[src/rtl/fetch_unit.sv]
// fetch_unit: instruction prefetcher with a DEPTH-entry {word, pc} queue.
// Ports: clk, reset (async active-low), imem_rd/imem_addr/imem_data memory
// side, ir/ir_pc/ir_valid/ir_ready decode side, redirect/redirect_pc, halt.
module fetch_unit #(
  parameter int          DEPTH    = 4,
  parameter logic [15:0] RESET_PC = 16'h0000
) (
  input  logic        clk,
  input  logic        reset,
  output logic        imem_rd,
  output logic [15:0] imem_addr,
  input  logic [15:0] imem_data,
  output logic [15:0] ir,
  output logic [15:0] ir_pc,
  output logic        ir_valid,
  input  logic        ir_ready,
  input  logic        redirect,
  input  logic [15:0] redirect_pc,
  input  logic        halt
);

  localparam int PW = $clog2(DEPTH);
  localparam int CW = $clog2(DEPTH + 1);

  logic [15:0]   fetch_pc_q, fetch_pc_d;
  logic          rd_q, rd_d;
  logic [15:0]   addr_q, addr_d;
  logic          resp_q, resp_d;
  logic [15:0]   resp_pc_q;
  logic [CW-1:0] count_q, count_d;
  logic [PW-1:0] rd_ptr_q, rd_ptr_d;
  logic [PW-1:0] wr_ptr_q, wr_ptr_d;
  logic [15:0]   ir_q, ir_d;
  logic [15:0]   ir_pc_q, ir_pc_d;
  logic [15:0]   word_q [DEPTH];
  logic [15:0]   pcs_q  [DEPTH];

  logic [CW:0]   occ;
  logic          issue;
  logic          push;
  logic          pop;
  logic          bypass;

  assign imem_rd   = rd_q;
  assign imem_addr = addr_q;
  assign ir        = ir_q;
  assign ir_pc     = ir_pc_q;
  assign ir_valid  = (count_q != '0);

  always_comb begin
    // occupancy counts the request on the bus and the response in flight
    occ = (CW+1)'(count_q) + (CW+1)'(rd_q) + (CW+1)'(resp_q);
    issue = !halt && !redirect && (occ < (CW+1)'(DEPTH));
    push  = resp_q && !redirect;
    pop   = ir_valid && ir_ready && !redirect;

    fetch_pc_d = fetch_pc_q;
    addr_d     = addr_q;
    rd_d       = issue;
    resp_d     = rd_q && !redirect;
    count_d    = count_q;
    rd_ptr_d   = rd_ptr_q + PW'(pop);
    wr_ptr_d   = wr_ptr_q + PW'(push);
    ir_d       = ir_q;
    ir_pc_d    = ir_pc_q;

    if (redirect) begin
      fetch_pc_d = redirect_pc;
      rd_ptr_d   = '0;
      wr_ptr_d   = '0;
    end else if (issue) begin
      fetch_pc_d = fetch_pc_q + 16'd1;
      addr_d     = fetch_pc_q;
    end

    unique case (1'b1)
      redirect:      count_d = '0;
      push && !pop:  count_d = count_q + CW'(1);
      pop && !push:  count_d = count_q - CW'(1);
      default:       count_d = count_q;
    endcase

    // new head is the incoming word when the queue drains to it
    bypass = push && (count_q == CW'(pop));
    if (count_d != '0) begin
      if (bypass) begin
        ir_d    = imem_data;
        ir_pc_d = resp_pc_q;
      end else begin
        ir_d    = word_q[rd_ptr_d];
        ir_pc_d = pcs_q[rd_ptr_d];
      end
    end
  end

  always_ff @(posedge clk or negedge reset) begin
    if (!reset) begin
      fetch_pc_q <= RESET_PC;
      rd_q       <= 1'b0;
      addr_q     <= '0;
      resp_q     <= 1'b0;
      resp_pc_q  <= '0;
      count_q    <= '0;
      rd_ptr_q   <= '0;
      wr_ptr_q   <= '0;
      ir_q       <= '0;
      ir_pc_q    <= '0;
    end else begin
      fetch_pc_q <= fetch_pc_d;
      rd_q       <= rd_d;
      addr_q     <= addr_d;
      resp_q     <= resp_d;
      resp_pc_q  <= addr_q;
      count_q    <= count_d;
      rd_ptr_q   <= rd_ptr_d;
      wr_ptr_q   <= wr_ptr_d;
      ir_q       <= ir_d;
      ir_pc_q    <= ir_pc_d;
    end
  end

  always_ff @(posedge clk) begin
    if (push) begin
      word_q[wr_ptr_q] <= imem_data;
      pcs_q[wr_ptr_q]  <= resp_pc_q;
    end
  end

endmodule

[config.mk]
export PLATFORM = asap7
export DESIGN_NAME = fetch_unit
export DESIGN_NICKNAME = d
export VERILOG_FILES = /design/src/rtl/fetch_unit.sv
export SDC_FILE = /design/constraint.sdc
export NUM_CORES = 1
export LEC_CHECK = 0
export ABC_AREA = 0
export ABC_CLOCK_PERIOD_IN_PS = 1250
export BUFFER_PORTS_ARGS = -buffer_cell BUFx2_ASAP7_75t_R
export CAP_MARGIN = 10
export CORE_ASPECT_RATIO = 0.75
export CORE_MARGIN = 1
export CORE_UTILIZATION = 30
export CORNER = TC
export CTS_BUF_LIST = BUFx4_ASAP7_75t_R
export CTS_CLUSTER_DIAMETER = 30
export DETAILED_ROUTE_END_ITERATION = 6
export GPL_TIMING_DRIVEN = 0
export HOLD_SLACK_MARGIN = 5.0
export PLACE_DENSITY = 0.56
export REMOVE_ABC_BUFFERS = 1
export SYNTH_ARGS = -nofsm -noshare
export SYNTH_HDL_FRONTEND = slang
export SYNTH_SLANG_ARGS = --single-unit
[constraint.sdc]
# times in ps, capacitances in fF
create_clock -name clk -period 1250 [get_ports clk]
set_input_delay 250 -clock clk [delete_from_list [all_inputs] [get_ports clk]]
set_output_delay 250 -clock clk [all_outputs]
set_load 2 [all_outputs]
[asap7_excerpts/config.mk]
# Excerpt of asap7/config.mk
# A value set with ?= is a default, which the design's own settings replace.
export DONT_USE_CELLS          = *x1p*_ASAP7* *xp*_ASAP7*
export DONT_USE_CELLS          += SDF* ICG*
export IO_PLACER_H             ?= M4
export IO_PLACER_V             ?= M5
export PLACE_DENSITY ?= 0.60
export MIN_ROUTING_LAYER       ?= M2
export MIN_CLK_ROUTING_LAYER   ?= M4
export MAX_ROUTING_LAYER       ?= M7
[asap7_excerpts/tech.lef]
# Excerpt of asap7/lef/asap7_tech_1x_201209.lef
LAYER M1
  TYPE ROUTING ;
  DIRECTION VERTICAL ;
  PITCH 0.036 ;
  WIDTH 0.018 ;
END M1
LAYER M2
  TYPE ROUTING ;
  DIRECTION HORIZONTAL ;
  WIDTH 0.018 ;
  PITCH 0.045 0.036 ;
END M2
LAYER M3
  TYPE ROUTING ;
  DIRECTION VERTICAL ;
  PITCH 0.036 ;
  WIDTH 0.018 ;
END M3
LAYER M4
  TYPE ROUTING ;
  DIRECTION HORIZONTAL ;
  PITCH 0.048 ;
  WIDTH 0.024 ;
END M4
LAYER M5
  TYPE ROUTING ;
  DIRECTION VERTICAL ;
  PITCH 0.048 ;
  WIDTH 0.024 ;
END M5
LAYER M6
  TYPE ROUTING ;
  DIRECTION HORIZONTAL ;
  PITCH 0.064 ;
  WIDTH 0.032 ;
END M6
LAYER M7
  TYPE ROUTING ;
  DIRECTION VERTICAL ;
  PITCH 0.064 ;
  WIDTH 0.032 ;
  TYPE ROUTING ;
  DIRECTION VERTICAL ;
END M7
# Excerpt of asap7/lef/asap7sc7p5t_28_R_1x_220121a.lef
SITE asap7sc7p5t
  CLASS CORE ;
  SIZE 0.054 BY 0.270 ;
END asap7sc7p5t
[asap7_excerpts/setRC.tcl]
# Excerpt of asap7/setRC.tcl
# Resistance in kohm and capacitance in fF, per um of wire. Final timing uses extracted values instead.
set_layer_rc -layer M2 -resistance 4.62311E-02 -capacitance 1.84542E-01
set_layer_rc -layer M3 -resistance 3.63251E-02 -capacitance 1.53955E-01
set_layer_rc -layer M4 -resistance 2.03083E-02 -capacitance 1.89434E-01
set_layer_rc -layer M5 -resistance 1.93005E-02 -capacitance 1.71593E-01
set_layer_rc -layer M6 -resistance 1.18619E-02 -capacitance 1.76146E-01
set_layer_rc -layer M7 -resistance 1.25311E-02 -capacitance 1.47030E-01
set_wire_rc -signal -resistance 3.23151E-02 -capacitance 1.73323E-01
set_wire_rc -clock -resistance 5.13971E-02 -capacitance 1.44549E-01
[asap7_excerpts/cells.lib]
/* An excerpt, not the whole library; the values are those that the flow read. Cells: for some kinds
   of gate, the type with the most instances after synthesis (run 1). It also covers part of the
   worst setup path after synthesis (run 1). Delay tables are given for some arcs of that path, cut
   to the rows and columns near its slews and loads. Of an arc's conditions, only those that set its
   delay on the path are kept. Further tables are examples, with their first few index points only.
   All files have the units and conditions of the first. Other cells, attributes and tables are
   omitted. */
/* asap7/lib/NLDM/asap7sc7p5t_AO_RVT_TT_nldm_211120.lib.gz */
library (asap7sc7p5t_AO_RVT_TT_nldm_211120) {
  delay_model : table_lookup;
  capacitive_load_unit (1,ff);
  leakage_power_unit : "1pW";
  time_unit : "1ps";
  voltage_unit : "1V";
  input_threshold_pct_fall : 50;
  input_threshold_pct_rise : 50;
  nom_temperature : 25;
  nom_voltage : 0.7;
  output_threshold_pct_fall : 50;
  output_threshold_pct_rise : 50;
  slew_lower_threshold_pct_fall : 10;
  slew_lower_threshold_pct_rise : 10;
  slew_upper_threshold_pct_fall : 90;
  slew_upper_threshold_pct_rise : 90;
  operating_conditions (PVT_0P7V_25C) {
    process : 1;
    temperature : 25;
    voltage : 0.7;
  }
  cell (AO21x1_ASAP7_75t_R) {
    area : 0.08748;
    leakage_power () {
      value : 121.333;
    }
    pin (Y) {
      direction : output;
      function : "(A1 * A2) + (B)";
      max_capacitance : 46.08;
    }
    pin (A1) {
      direction : input;
      capacitance : 0.556025;
    }
    pin (A2) {
      direction : input;
      capacitance : 0.57002;
    }
    pin (B) {
      direction : input;
      capacitance : 0.570737;
    }
  }
}
/* asap7/lib/NLDM/asap7sc7p5t_INVBUF_RVT_TT_nldm_220122.lib.gz */
library (asap7sc7p5t_INVBUF_RVT_TT_nldm_211120) {
  lu_table_template (delay_template_7x7_x1) {
    variable_1 : input_net_transition;
    variable_2 : total_output_net_capacitance;
  }
  cell (BUFx2_ASAP7_75t_R) {
    area : 0.0729;
    pin (Y) {
      direction : output;
      function : "A";
      max_capacitance : 92.16;
      timing () {
        related_pin : "A";
        timing_sense : positive_unate;
        timing_type : combinational;
        cell_fall (delay_template_7x7_x1) {
          index_1 ("10, 20, 40");
          index_2 ("1.44, 2.88, 5.76, 11.52");
          values ( \
            "20.1543, 23.2247, 28.4881, 38.1668", \
            "23.8343, 26.8191, 32.0155, 41.7962", \
            "30.2713, 33.4216, 38.7057, 48.4234" \
          );
        }
      }
    }
    pin (A) {
      direction : input;
      capacitance : 0.534279;
    }
  }
  cell (BUFx3_ASAP7_75t_R) {
    area : 0.08748;
    pin (Y) {
      direction : output;
      function : "A";
      max_capacitance : 92.16;
      timing () {
        related_pin : "A";
        timing_sense : positive_unate;
        timing_type : combinational;
        cell_fall (delay_template_7x7_x1) {
          index_1 ("5, 10");
          index_2 ("5.76, 11.52, 23.04");
          values ( \
            "22.6254, 29.2754, 41.9648", \
            "24.3236, 30.9962, 43.6936" \
          );
        }
      }
    }
    pin (A) {
      direction : input;
      capacitance : 0.62959;
    }
  }
  cell (INVx1_ASAP7_75t_R) {
    area : 0.04374;
    leakage_power () {
      value : 51.1588;
    }
    pin (Y) {
      direction : output;
      function : "!A";
      max_capacitance : 46.08;
    }
    pin (A) {
      direction : input;
      capacitance : 0.619928;
    }
  }
}
/* asap7/lib/NLDM/asap7sc7p5t_OA_RVT_TT_nldm_211120.lib.gz */
library (asap7sc7p5t_OA_RVT_TT_nldm_211120) {
  lu_table_template (delay_template_7x7_x1) {
    variable_1 : input_net_transition;
    variable_2 : total_output_net_capacitance;
  }
  cell (OAI21x1_ASAP7_75t_R) {
    area : 0.11664;
    pin (Y) {
      direction : output;
      function : "(!A1 * !A2) + (!B)";
      max_capacitance : 46.08;
      timing () {
        related_pin : "B";
        timing_sense : negative_unate;
        timing_type : combinational;
        when : "(!A1 * A2)";
        cell_rise (delay_template_7x7_x1) {
          index_1 ("5, 10, 20");
          index_2 ("0.72, 1.44");
          values ( \
            "5.88369, 7.38164", \
            "7.60253, 9.22537", \
            "10.0604, 12.2765" \
          );
        }
      }
    }
    pin (A1) {
      direction : input;
      capacitance : 1.1124;
    }
    pin (A2) {
      direction : input;
      capacitance : 0.952497;
    }
    pin (B) {
      direction : input;
      capacitance : 1.25069;
    }
  }
}
/* asap7/lib/NLDM/asap7sc7p5t_SEQ_RVT_TT_nldm_220123.lib */
library (asap7sc7p5t_SEQ_RVT_TT_nldm_220123) {
  power_lut_template (passive_power_template_7x1) {
    variable_1 : input_transition_time;
  }
  cell (DFFHQNx1_ASAP7_75t_R) {
    area : 0.2916;
    leakage_power () {
      value : 229.737;
    }
    pin (QN) {
      direction : output;
      function : "IQN";
      max_capacitance : 46.08;
    }
    pin (CLK) {
      direction : input;
      capacitance : 0.474736;
      internal_power () {
        when : "(!D * !QN)";
        fall_power (passive_power_template_7x1) {
          index_1 ("5, 10");
          values ( \
            "0.573837, 0.570405" \
          );
        }
      }
    }
    pin (D) {
      direction : input;
      capacitance : 0.558822;
    }
    ff (IQN,IQNN) {
      clocked_on : "CLK";
      next_state : "!D";
    }
  }
}
/* asap7/lib/NLDM/asap7sc7p5t_SIMPLE_RVT_TT_nldm_211120.lib.gz */
library (asap7sc7p5t_SIMPLE_RVT_TT_nldm_211120) {
  lu_table_template (delay_template_7x7_x1) {
    variable_1 : input_net_transition;
    variable_2 : total_output_net_capacitance;
  }
  cell (AND5x1_ASAP7_75t_R) {
    area : 0.11664;
    pin (Y) {
      direction : output;
      function : "(A * B * C * D * E)";
      max_capacitance : 368.64;
      timing () {
        related_pin : "C";
        timing_sense : positive_unate;
        timing_type : combinational;
        cell_fall (delay_template_7x7_x1) {
          index_1 ("20, 40, 80");
          index_2 ("5.76, 11.52");
          values ( \
            "42.9725, 61.7682", \
            "49.6926, 68.4965", \
            "59.9077, 78.6531" \
          );
        }
      }
    }
    pin (A) {
      direction : input;
      capacitance : 0.515454;
    }
    pin (B) {
      direction : input;
      capacitance : 0.467662;
    }
    pin (C) {
      direction : input;
      capacitance : 0.466734;
    }
    pin (D) {
      direction : input;
      capacitance : 0.468173;
    }
    pin (E) {
      direction : input;
      capacitance : 0.505024;
    }
  }
  cell (FAx1_ASAP7_75t_R) {
    area : 0.20412;
    pin (CON) {
      direction : output;
      function : "(!A * !B) + (!A * !CI) + (!B * !CI)";
      max_capacitance : 46.08;
    }
    pin (SN) {
      direction : output;
      function : "(A * B * !CI) + (A * !B * CI) + (!A * B * CI) + (!A * !B * !CI)";
      max_capacitance : 46.08;
      timing () {
        related_pin : "CI";
        timing_sense : positive_unate;
        timing_type : combinational;
        when : "(!A * B)";
        cell_fall (delay_template_7x7_x1) {
          index_1 ("10, 20");
          index_2 ("1.44, 2.88");
          values ( \
            "51.8179, 79.0035", \
            "54.6979, 82.2491" \
          );
        }
      }
    }
    pin (A) {
      direction : input;
      capacitance : 1.82696;
    }
    pin (B) {
      direction : input;
      capacitance : 1.99671;
    }
    pin (CI) {
      direction : input;
      capacitance : 1.49446;
    }
  }
  cell (OR4x1_ASAP7_75t_R) {
    area : 0.10206;
    pin (Y) {
      direction : output;
      function : "(A) + (B) + (C) + (D)";
      max_capacitance : 46.08;
      timing () {
        related_pin : "B";
        timing_sense : positive_unate;
        timing_type : combinational;
        cell_fall (delay_template_7x7_x1) {
          index_1 ("10, 20, 40");
          index_2 ("0.72, 1.44, 2.88");
          values ( \
            "35.3552, 39.434, 46.0291", \
            "37.5363, 41.6042, 48.1986", \
            "42.1769, 46.2311, 52.866" \
          );
        }
      }
    }
    pin (A) {
      direction : input;
      capacitance : 0.596175;
    }
    pin (B) {
      direction : input;
      capacitance : 0.551855;
    }
    pin (C) {
      direction : input;
      capacitance : 0.547777;
    }
    pin (D) {
      direction : input;
      capacitance : 0.567232;
    }
  }
  cell (OR5x1_ASAP7_75t_R) {
    area : 0.11664;
    pin (Y) {
      direction : output;
      function : "(A) + (B) + (C) + (D) + (E)";
      max_capacitance : 46.08;
      timing () {
        related_pin : "A";
        timing_sense : positive_unate;
        timing_type : combinational;
        cell_fall (delay_template_7x7_x1) {
          index_1 ("5, 10, 20");
          index_2 ("0.72, 1.44");
          values ( \
            "36.8071, 41.353", \
            "37.5952, 42.1319", \
            "39.6662, 44.2094" \
          );
        }
      }
    }
    pin (A) {
      direction : input;
      capacitance : 0.516661;
    }
    pin (B) {
      direction : input;
      capacitance : 0.469667;
    }
    pin (C) {
      direction : input;
      capacitance : 0.468006;
    }
    pin (D) {
      direction : input;
      capacitance : 0.468636;
    }
    pin (E) {
      direction : input;
      capacitance : 0.505944;
    }
  }
}
Yosys cells after proc, flatten, opt, wreduce, memory -nomap -nowiden --
Memories as Yosys holds them, arrays and structs flattened. Cells that the tools add are included. W data, S select, Z words.
Storage, ports and cells: memory bits (writable) 128, bits in registers 89, memories 2, output and inout port bits 50, word-level logic and storage cells 48
Memories:
- pcs_q | words 4, bits a word 16, rd ports 1, clocked after memory_dff 0, wr ports 1, line 36 | logic [15:0] pcs_q [DEPTH];
- word_q | words 4, bits a word 16, rd ports 1, clocked after memory_dff 0, wr ports 1, line 35 | logic [15:0] word_q [DEPTH];
Cells by class: multiplexer cells 9, reduce and logical (&&, ||, !) cells 17, order comparisons 1, equal/unequal tests 1, bitwise gates (word level) 1, $add $sub $neg 7
Operators with widths (number):
- $mux W16 | 4
- $add A16 B1 Y16 const B | 1
- $logic_and A1 B1 Y1 | 9
- $pmux W3 S3 | 1
- $reduce_bool A3 Y1 | 2
- $add A2 B1 Y2 | 2
- $add A3 B1 Y4 | 1
- $add A4 B1 Y4 | 1
- $logic_not A1 Y1 | 4
- $lt A4 B3 Y1 const B | 1
- $mux W2 | 2
- $add A3 B1 Y3 const B | 1
- $eq A3 B1 Y1 | 1
- $sub A3 B1 Y3 const B | 1
- $mux W1 | 2
- $reduce_and A2 Y1 | 1
- $reduce_bool A2 Y1 | 1
- $not A1 Y1 | 1

Longest topological paths before layout --
Gate-level depths: netlist (run 1).
depth after elaboration 7, gate-level depth with buffers 11

Least setup slack after synthesis (run 1) --
OpenSTA, ideal clock, no wires.
path type input to register, from in redirect, to reg ir_q[10], in the netlist ir[10], stages on the path 11, setup slack 613.3 ps, arrival 610.0 ps, required time 1223.3 ps, cell sequence BUFx3 > BUFx2 > BUFx2 > OR4x1 > FAx1 > AND5x1 > OR5x1 > BUFx2 > BUFx2 > OR3x1 > OAI21x1
Between the ends: cells in the longest elaborated chain, start to end 6, elaborated cells between the ends (all ways) 15
Ends and longest elaborated chain:
- start, declared | line 17 | input logic redirect,
- $logic_not A1 Y1 | line 54, 55
- $logic_and A1 B1 Y1 (on tied branches) | line 54, 55
- $logic_not A1 Y1 (on tied branches) | line 79, 78
- $logic_and A1 B1 Y1 (on tied branches) | line 79, 78
- $pmux W3 S3 * | line 76 | unique case (1'b1)
- named net count_d[1] | line 30 | logic [CW-1:0] count_q, count_d;
- $reduce_bool A3 Y1 * | line 85 | if (count_d != '0) begin
- end signal, assigned | line 117 | ir_q <= ir_d;
- end, declared | line 33 | logic [15:0] ir_q, ir_d;
Mark *: on every way through the listed nets, which the timed path passes. The rest lies on a longest branch. A chain may end at the register's enable or synchronous reset.

Worst setup path in the final report (run 1) --
from in redirect, to reg ir_pc_q[7], in the netlist ir_pc[7]
Between the ends: cells in the longest elaborated chain, start to end 6, elaborated cells between the ends (all ways) 15
Ends and longest elaborated chain:
- $logic_not A1 Y1 | line 54, 55
- $logic_and A1 B1 Y1 (on tied branches) | line 55, 54
- $add A2 B1 Y2, or another cell as far along | line 62 | rd_ptr_d = rd_ptr_q + PW'(pop);
- $mux W2, or another cell as far along | line 67 | if (redirect) begin
- $mem_v2 Z4 W16 / $pmux W3 S3 (equally long branches)
- $mux W16 / $reduce_bool A3 Y1 (equally long branches) | line 86, 85
- end signal, assigned | line 118 | ir_pc_q <= ir_pc_d;
- end, declared | line 34 | logic [15:0] ir_pc_q, ir_pc_d;
Several ways; a longest one is shown, not always the timed one.

Cells and area after synthesis (run 1), for the excerpt's cell types --
Instances and area:
- AO21x1 | number 154, total area 13.472 µm²
- DFFHQNx1 | number 128, total area 37.325 µm²
- INVx1 | number 100, total area 4.374 µm²
- BUFx2 | number 74, total area 5.395 µm²
- OAI21x1 | number 32, total area 3.732 µm²
- BUFx3 | number 7, total area 0.612 µm²
- OR4x1 | number 5, total area 0.510 µm²
- OR5x1 | number 2, total area 0.233 µm²
- FAx1 | number 1, total area 0.204 µm²
- AND5x1 | number 1, total area 0.117 µm²
- types not in the excerpt (27) | number 528, total area 78.907 µm²
- total | number 1032, total area 144.881 µm²

Slew, load and delay along the worst setup path after synthesis (run 1) --
OpenSTA, ideal clock, no wires.
Launch: path type input to register, input arrival 250.0 ps
Arcs:
- BUFx3 | pins A -> Y, transitions fall -> fall, input transition 0.0 ps, load capacitance 7.34 fF, arc delay 22.8 ps, arrival at the output 272.8 ps
- BUFx2 | pins A -> Y, transitions fall -> fall, input transition 20.9 ps, load capacitance 4.74 fF, arc delay 30.5 ps, arrival at the output 303.2 ps
- BUFx2 | pins A -> Y, transitions fall -> fall, input transition 20.5 ps, load capacitance 5.70 fF, arc delay 32.1 ps, arrival at the output 335.3 ps
- OR4x1 | pins B -> Y, transitions fall -> fall, input transition 23.6 ps, load capacitance 1.49 fF, arc delay 42.7 ps, arrival at the output 378.0 ps
- FAx1 | pins CI -> SN, transitions fall -> fall, input transition 19.6 ps, load capacitance 1.59 fF, arc delay 57.4 ps, arrival at the output 435.4 ps
- AND5x1 | pins C -> Y, transitions fall -> fall, input transition 46.7 ps, load capacitance 0.52 fF, arc delay 34.3 ps, arrival at the output 469.7 ps
- OR5x1 | pins A -> Y, transitions fall -> fall, input transition 8.0 ps, load capacitance 0.53 fF, arc delay 36.1 ps, arrival at the output 505.8 ps
- BUFx2 | pins A -> Y, transitions fall -> fall, input transition 14.8 ps, load capacitance 5.19 fF, arc delay 29.1 ps, arrival at the output 534.9 ps
- BUFx2 | pins A -> Y, transitions fall -> fall, input transition 21.8 ps, load capacitance 5.54 fF, arc delay 32.2 ps, arrival at the output 567.1 ps
- OR3x1 | pins B -> Y, transitions fall -> fall, input transition 23.1 ps, load capacitance 1.25 fF, arc delay 34.3 ps, arrival at the output 601.4 ps
- OAI21x1 | pins B -> Y, transitions fall -> rise, input transition 15.7 ps, load capacitance 0.56 fF, arc delay 8.6 ps, arrival at the output 610.0 ps
At the end point: arrival 610.0 ps, required time 1223.3 ps, setup slack 613.3 ps

==> results of run 1 <==
worst max-delay path, delay by kind of cell:
kind	cells	cell delay, ps
buffers and inverters	1	49
adders and majority gates	1	63
and+or+nand+nor	4	416
AOI/OAI and AO/OA	1	40
power breakdown:
part | total (uW) | switching (uW) | internal, uW
Combinational | 161 | 79.9 | 81.2
Clock | 169 | 77.1 | 91.8
Sequential | 294 | 32.3 | 261
Total | 624 | 189 | 434
final timing paths:
path / start / slack (ps) / cells past startpoint / endpoint
max: redirect / 459 / 7 / ir_pc[7]
min: imem_addr[7] / 51 / 1 / resp_pc_q[7]
max reg2reg: resp_q / 527 / 7 / ir_pc[7]
min reg2reg: imem_addr[7] / 51 / 1 / resp_pc_q[7]
max in group asynchronous: reset / 976 / 3 / fetch_pc_q[5]
min in group asynchronous: reset / 161 / 1 / ir_pc[12]
placed cells by master, fill, tap and decap left out, types with 2 or more instances in the layout:
master         n
OR5x1          2
XNOR2x2        3
OR4x1          5
AO21x1       154
BUFx4         64
NAND2x1       17
AND2x2        70
AOI21x1       65
NOR2x1        74
AND4x1         3
AND3x1        75
INVx2          7
DFFASRHQNx1   89
INVx1        102
TIEHIx1       89
DFFHQNx1     128
OAI21x1       32
AO222x2       33
OAI22x1        2
OR3x1         45
BUFx6f        11
BUFx10         7
OA211x2        2
OA31x2         2
AO32x1        11
OA21x2        19
BUFx2         85
OR2x2          5
AO221x1        2
XOR2x2         2
sequential cells by signal, summed over array words and instances (netlist names):
| register | cells |
|---|---|
| pcs_q | 64 |
| word_q | 64 |
| fetch_pc_q | 16 |
| imem_addr | 16 |
| ir | 16 |
| ir_pc | 16 |
| resp_pc_q | 16 |
| count_q | 3 |
| rd_ptr_q | 2 |
| wr_ptr_q | 2 |
| imem_rd | 1 |
| resp_q | 1 |
per-stage QoR:
step           util (%)  hold slack, ps  worst slack (ps)  power, uW
4_1_cts           34.50           52.04             480.5      628.5
6_report          34.50           50.84             459.0      623.8
2_1_floorplan         -           50.53             547.1      415.1
3_5_place_dp      33.04           52.04             386.2      462.8
3_3_place_gp      32.20           51.63             284.0      460.1
5_1_grt           34.50           53.28             452.5      646.9
cell families after synthesis:
| group | Yosys count |
|---|---|
| other | 1 |
| xor gates and xnor gates | 5 |
| AOI/OAI and AO/OA | 324 |
| and+or+nand+nor | 301 |
| buffers and inverters | 182 |
| adders and majority gates | 2 |
| DFF | 217 |
synth_stat cells (all sizes together) (3+ instances only):
| master | instances |
|---|---|
| AO32 | 11 |
| XNOR2 | 3 |
| OAI21 | 32 |
| OR3 | 46 |
| AOI21 | 65 |
| NOR2 | 75 |
| INV | 101 |
| AND3 | 76 |
| AO21 | 154 |
| AND4 | 3 |
| DFFASRHQN | 89 |
| BUF | 81 |
| AND2 | 70 |
| AO222 | 33 |
| OR2 | 5 |
| OR4 | 5 |
| NAND2 | 17 |
| DFFHQN | 128 |
| OA21 | 19 |
routing by layer:
metal | part of all wire (%) | global-route usage, %
M2 | 43 | 16.51
M3 | 45 | 12.73
M4 | 8.7 | 2.198
M5 | 3.3 | 1.716
M6 | 0.061 | 0
M7 | 0 | 0
area by class of cell:
cell class	instances	area (um2)
clock inverters	8	0.4374
fillers	2320	313.5
multi-input cells	632	63.34
well taps	176	5.132
tie cells	89	3.893
repair buffers	107	10.31
flip-flops and latches	217	71.06
inverters	101	4.432
clock buffers	64	6.532
==> impl_metrics.yaml, run 1 <==
status:
  outcome: "complete, no violations"
critical_path:
  cpPeakStageDelay_ps: 175
  cp_data_required_time_ps: 1314
  critical_path.max_fanout: 34
  crit_arrival_ps: 855
  crit_chain: "BUFx2, OR4x1, FAx1, AND5x1, OR5x1, NOR2x2, OAI21x1"
  crit_path_start_kind: "input pin"
  cpMaxStageDelayCell: "NOR2x2"
  end_kind: "flop"
  crit_type: "input pin to flop"
clocking:
  clk_pin_slew_ps: 18
  cts_max_path_buffers: 3
  clk_latency_ps: 93
  root_buffer: "BUFx4"
  ctsHoldBuffers: 0
  post-cts-setup-buffers: 0
  h-tree-depth: 2
  clock_sinks: 217
  post_cts_resized: 0
  cts_buffers: 40
  cts_tree: "done"
pwr:
  ir_drop_mv: 0.7497
  p_per_area_nw_per_um2: 3777
  cellLeakagePower_uw: 0.1316
grt:
  first_global_vias: 9095
  overflow: 0
  grt_usage_pct: 6.775
  grt_pass1_wl_um: 4979
  grt_max_degree: 66
layout:
  drive_gt1_share_pct: 26.19
  final_cells: 1394
  diodes: 0
  layout.nets: 1226
  area_growth_pct: 13.98
  fin_area_um2: 165.1
timing:
  fin_tns_setup_ps: 0
  timing.fmax_mhz: 1264
  timing.final.crit_share_pct: 63.28
  hold_viol_final: 0
  slew_headroom_pct: 3.207
  finClkSkew_ps: 6.003
  period_needed_ps: 791.0
  worstMarginPinSlew_ps: 309.7
  setup_viol_count_final: 0
  grt_setup_unrepaired: "no"
  drv_slew: 0
synth:
  synth_top_area_share_pct: 25.76
  synthAdderAreaFrac_pct: 0.2315
  synth-simple-area-share_pct: 18.50
  synth_area_um2: 144.9
  ys.flop_type: "DFFHQNx1"
  synthArstFlopShare_pct: 41.01
  synth_area_per_cell_um2: 0.1404
  synth_comb_area_leader: "compound AO/OA/AOI/OAI gates"
  ys_warn_count: 1
  synth_top_cells_by_area: "DFFHQNx1, DFFASRHQNx1, AO21x1"
  seq_area_frac_synth_pct: 49.05
  yosys.area_share.xor_xnor_pct: 0.5535
  synth_top_cell_by_area: "DFFHQNx1"
  netlist_instances: 1032
  ys_types: 37
  ys_ff_latch: 217
  synth_compound_gate_area_share_pct: 24.43
placed_design:
  placed_area_um2: 158.2
  port_buffers: 86
  dp.cells: 1322
  gp_congestion: 0.5205
  hpwl_um: 2058
floorplanning:
  start_util_pct: 30.27
  coreArea_um2: 478.7
  die_h_um: 21.03
  rows: 70
  die_x_um: 27.38
  dieArea_um2: 575.7
  ios: 87
min_path:
  hp-class: "flop to flop"
detailed_routing:
  wl_per_cell_um: 2.338
  routed_wl_um: 3259
  viasPerCell: 7.170
  wl_m4_um: 283
  wl_m2_um: 1395
  vias: 9995
  wl_m3_um: 1468
  drtAntennaViolNets: 0
  drt_iter0_markers: 293
  drc_errors: 0
  drt-pass1-iter-count: 4
job:
  cap_violations: 0
Power figures use the tool's default switching activity.
==> run 2, diff against run 1 <==
Settings changed: ABC_CLOCK_PERIOD_IN_PS 1250 to 680, PLACE_DENSITY 0.56 to 0.57.
Clock period 1250 ps to 680 ps, I/O delays scaled along.
==> run 2 against run 1 <==
Compared with the run above: worst setup slack worse by 400 ps; global-route usage up 0.057 points; final cell count about the same; critical path type unchanged; largest cell class unchanged; largest power group unchanged.
==> impl_metrics.yaml, run 2 (synthesis gave the netlist of run 1 again) <==
layout:
  layout.nets: 1230
  layout_commonest_cell: "AO21x1"
  post-route-util_pct: 34.59
  drive_gt1_share_pct: 26.33
  nFillCells: 2351
  area_growth_pct: 14.27
  diodes: 0
  final_cell_mix: "AO21x1, DFFHQNx1, INVx1, DFFASRHQNx1, TIEHIx1"
  top_regs: "pcs_q x64, word_q x64"
pwr:
  ir_drop_mv: 1.456
  power_frac_seq_pct: 47.4
  combPwrFrac_pct: 26.2
  p_sw_uw: 346.6
  cellInternalPower_uw: 790.0
  cellLeakagePower_uw: 0.1330
  p_sw_share_pct: 30.49
  p_per_area_nw_per_um2: 6866
  clock_power_share_pct: 26.4
floorplanning:
  ios: 87
  coreArea_um2: 478.7
  rows: 70
  start_util_pct: 30.27
  dieArea_um2: 575.7
  die_h_um: 21.03
  die_x_um: 27.38
grt:
  first_global_vias: 9202
  grt_usage_pct: 6.832
  grt_max_degree: 66
  overflow: 0
  grt_pass1_wl_um: 5018
critical_path:
  end_kind: "flop"
  crit_arrival_ps: 687
  crit_path_start_kind: "input pin"
  critical_path.max_fanout: 65
  cp_data_required_time_ps: 747
  crit_type: "input pin to flop"
clocking:
  post_cts_resized: 1
  clk_pin_slew_ps: 18
  cts_max_path_buffers: 3
  cts_tree: "done"
  clock_sinks: 217
  root_buffer: "BUFx4"
  post-cts-setup-buffers: 0
  clk_latency_ps: 94
  cts_buffers: 40
  h-tree-depth: 2
  ctsHoldBuffers: 0
detailed_routing:
  vias: 9997
  drc_errors: 0
  routed_wl_um: 3267
  drt-pass1-iter-count: 4
  wl_per_cell_um: 2.342
  viasPerCell: 7.166
  drtAntennaViolNets: 0
  drt_iter0_markers: 302
timing:
  slew_headroom_pct: 6.857
  grt_setup_unrepaired: "no"
  period_needed_ps: 620.7
  hold_ws_ps: 48.36
  worstMarginPinSlew_ps: 298.1
  fin_tns_setup_ps: 0
  finClkSkew_ps: 6.203
  timing.final.crit_share_pct: 91.28
  drv_slew: 0
  setup_viol_count_final: 0
  timing.fmax_mhz: 1611
  hold_viol_final: 0
placed_design:
  gp_congestion: 0.5296
  hpwl_um: 2044
  port_buffers: 86
min_path:
  hp-class: "input pin to asynchronous set/reset pin"
job:
  cap_violations: 0
status:
  outcome: "complete, no violations"
==> run 2: cell count changes in the layout (fill, tap and decap cells not counted) <==
cell	before	now
NOR2x2	1	2
BUFx4	64	60
INVx3	0	2
INVx1	102	101
BUFx12	1	0
BUFx10	7	11
==> run 2: per-layer routing <==
layer | part of all wire, % | track usage (%) | wire [um]
M4 | 6.5 | 1.920 | 213
M2 | 44 | 16.78 | 1424
M7 | 0 | 0 | 0
M6 | 0 | 0 | 0
M5 | 4.0 | 1.858 | 131
M3 | 46 | 12.87 | 1497
==> run 2: critical path: stages <==
cell	delay, ps
BUFx2	50
INVx1	89
OA31x2	139
NAND2x1	67
BUFx6f	43
BUFx10	31
AO21x1	24
AO222x2	42
OAI21x1	14
==> run 2: worst paths after layout <==
path | startpoint | endpoint | slack (ps) | cells after the start
worst max-delay path | redirect | ir[9] | 59 | 9
worst min-delay path | reset | imem_addr[15] | 48 | 1
worst max register to register | resp_q | ir_pc[11] | 113 | 8
worst min register to register | imem_addr[11] | resp_pc_q[11] | 50 | 1
max in group asynchronous | reset | resp_pc_q[5] | 546 | 2
min in group clk | imem_addr[11] | resp_pc_q[11] | 50 | 1
==> run 2: power by group through the flow <==
stage	clock network, uW	registers (uW)	logic, uW
6_report	300	539	298
5_1_grt	320	545	316
4_1_cts	304	540	301
3_5_place_dp	0	551	299
3_3_place_gp	0	551	294
2_1_floorplan	0	542	221
==> run 2: final cells by class <==
cell class	instances	area (um2)	share of cell area, %
clock buffers	60	6.124	3.699
clock inverters	9	0.5395	0.3258
flip-flops and latches	217	71.06	42.92
well taps	176	5.132	3.100
multi-input cells	633	63.48	38.34
inverters	101	4.432	2.677
repair buffers	110	10.89	6.579
tie cells	89	3.893	2.351
==> run 2: through the flow <==
stage / instance area (um2) / worst slack [ps] / cells / total power [uW]
final: 165.6 / 59.31 / 1395 / 1137
after global routing: 165.6 / 49.36 / 1395 / 1181
after CTS: 165.1 / 22.81 / 1393 / 1145
after detailed placement: 158.3 / -64.52 / 1323 / 850.0
after global placement: 154.1 / -166.7 / 1301 / 845.1
after floorplan: 142.7 / 91.11 / 1039 / 763.0
==> run 3, diff against run 2 <==
--- a/config.mk
+++ b/config.mk
@@ -22,2 +22,3 @@
 export REMOVE_ABC_BUFFERS = 1
+export SLEW_MARGIN = 20
 export SYNTH_ARGS = -nofsm -noshare
--- a/constraint.sdc
+++ b/constraint.sdc
@@ -4,2 +4,2 @@
 set_output_delay 136 -clock clk [all_outputs]
-set_load 2 [all_outputs]
+set_load 1 [all_outputs]
==> run 3 against run 2 <==
Compared with the run above: first-iteration DRC count down 14%; worst hold slack improved by 0.82 ps; fmax is 2.8% higher; final cell count grew 1.3%; cell area rose by 1.8%; sequential share of layout area down 0.75 points; clock power up 6%; non-clock buffer count up 16; sequential cell count unchanged; register-to-register slack got worse by 37 ps; worst setup slack improved by 17 ps; clock-buffer cell count increased by 8.
==> impl_metrics.yaml, run 3 (synthesis gave the netlist of run 1 again) <==
critical_path:
  end_kind: "flop"
  crit_type: "flop to flop"
  crit_arrival_ps: 671
  cp_data_required_time_ps: 747
  crit_path_start_kind: "flop"
  critical_path.max_fanout: 33
detailed_routing:
  wl_per_cell_um: 2.289
  drt-pass1-iter-count: 4
  viasPerCell: 7.001
  vias: 9892
  drc_errors: 0
  drt_iter0_markers: 259
  drtAntennaViolNets: 0
  routed_wl_um: 3235
floorplanning:
  start_util_pct: 30.27
  die_h_um: 21.03
  ios: 87
  coreArea_um2: 478.7
  die_x_um: 27.38
  dieArea_um2: 575.7
  rows: 70
pwr:
  ir_drop_mv: 1.488
  p_per_area_nw_per_um2: 6790
  cellLeakagePower_uw: 0.1389
timing:
  timing.fmax_mhz: 1655
  hold_viol_final: 0
  finClkSkew_ps: 7.393
  period_needed_ps: 604.1
  slew_headroom_pct: 28.04
  timing.final.crit_share_pct: 88.83
  hold_ws_ps: 49.18
  grt_setup_unrepaired: "no"
  drv_slew: 0
  worstMarginPinSlew_ps: 230.3
  setup_viol_count_final: 0
clocking:
  cts_buffers: 40
  ctsHoldBuffers: 0
  clk_latency_ps: 94
  cts_tree: "done"
  post-cts-setup-buffers: 0
  cts_max_path_buffers: 3
  root_buffer: "BUFx4"
  post_cts_resized: 0
  h-tree-depth: 2
  clock_sinks: 217
  clk_pin_slew_ps: 17
placed_design:
  placed_area_um2: 159.6
  hpwl_um: 2142
  port_buffers: 86
  gp_congestion: 0.5296
grt:
  grt_pass1_wl_um: 5039
  grt_max_degree: 66
  first_global_vias: 9257
  overflow: 0
  grt_usage_pct: 6.814
layout:
  top_regs: "pcs_q x64, word_q x64"
  final_cell_mix: "AO21x1, DFFHQNx1, INVx1, DFFASRHQNx1, TIEHIx1"
  drive_gt1_share_pct: 27.49
  diodes: 0
  layout_commonest_cell: "AO21x1"
  area_growth_pct: 16.31
  nFillCells: 2330
  fin_area_um2: 168.5
  layout.nets: 1245
min_path:
  hp-class: "input pin to asynchronous set/reset pin"
status:
  outcome: "complete, no violations"
job:
  cap_violations: 0
run 3: cell count changes in the layout (fill, tap and decap cells not counted), sizes merged:
cell | previous run | this run
NOR2 | 76 | 75
INV | 110 | 105
BUF | 170 | 194
run 3: power breakdown:
part	switching [uW]	internal [uW]	leakage, uW
Clock	139	178	0.00835
Sequential	58.9	481	0.0439
Combinational	134	153	0.0867
run 3: critical path, stage by stage (launching register included):
cell,delay (ps)
DFFASRHQNx1,113
INVx1,43
OR4x1,49
FAx1,34
OA211x2,38
AO32x1,30
OA31x2,80
NOR2x2,126
OAI21x1,36
run 3: worst paths after layout:
kind                                   start  cells after the start             to  slack (ps)
worst max-delay path                  resp_q                      8      ir_pc[15]          76
worst min-delay path                   reset                      1  resp_pc_q[15]          49
worst max register to register        resp_q                      8      ir_pc[15]          76
worst min register to register  imem_addr[8]                      1   resp_pc_q[8]          50
max in group asynchronous              reset                      2    rd_ptr_q[0]         548
min in group clk                imem_addr[8]                      1   resp_pc_q[8]          50
run 3: cell type report:
class	instances	area, um2	share of cell area (%)
multi-input combinational	632	63.34	37.58
clock inverter	4	0.2479	0.1471
tie	89	3.893	2.310
inverter	101	4.432	2.630
tap	176	5.132	3.046
sequential	217	71.06	42.17
timing repair buffer	126	13.47	7.994
clock buffer	68	6.940	4.118
run 3: metal layers:
metal  global-route usage (%)  vias up  routed length, um
M1                          -     3806                  -
M2                      16.62     5535               1400
M3                      12.95      436               1487
M4                      1.960      115                226
M5                      1.780        0                119
M6                          0        0                  0
M7                          0        -                  0
run 3: metrics by stage:
stage | util, % | total power, uW | cells | setup TNS (ps) | setup slack (ps)
detailed placement | 33.34 | 837.2 | 1335 | -503.7 | -45.26
global placement | 32.20 | 830.8 | 1301 | -5319 | -166.7
global route | 35.21 | 1189 | 1413 | 0 | 52.34
CTS | 34.84 | 1149 | 1407 | 0 | 50.11
floorplan | - | 749.0 | 1039 | 0 | 91.11
finish | 35.21 | 1144 | 1413 | 0 | 75.93
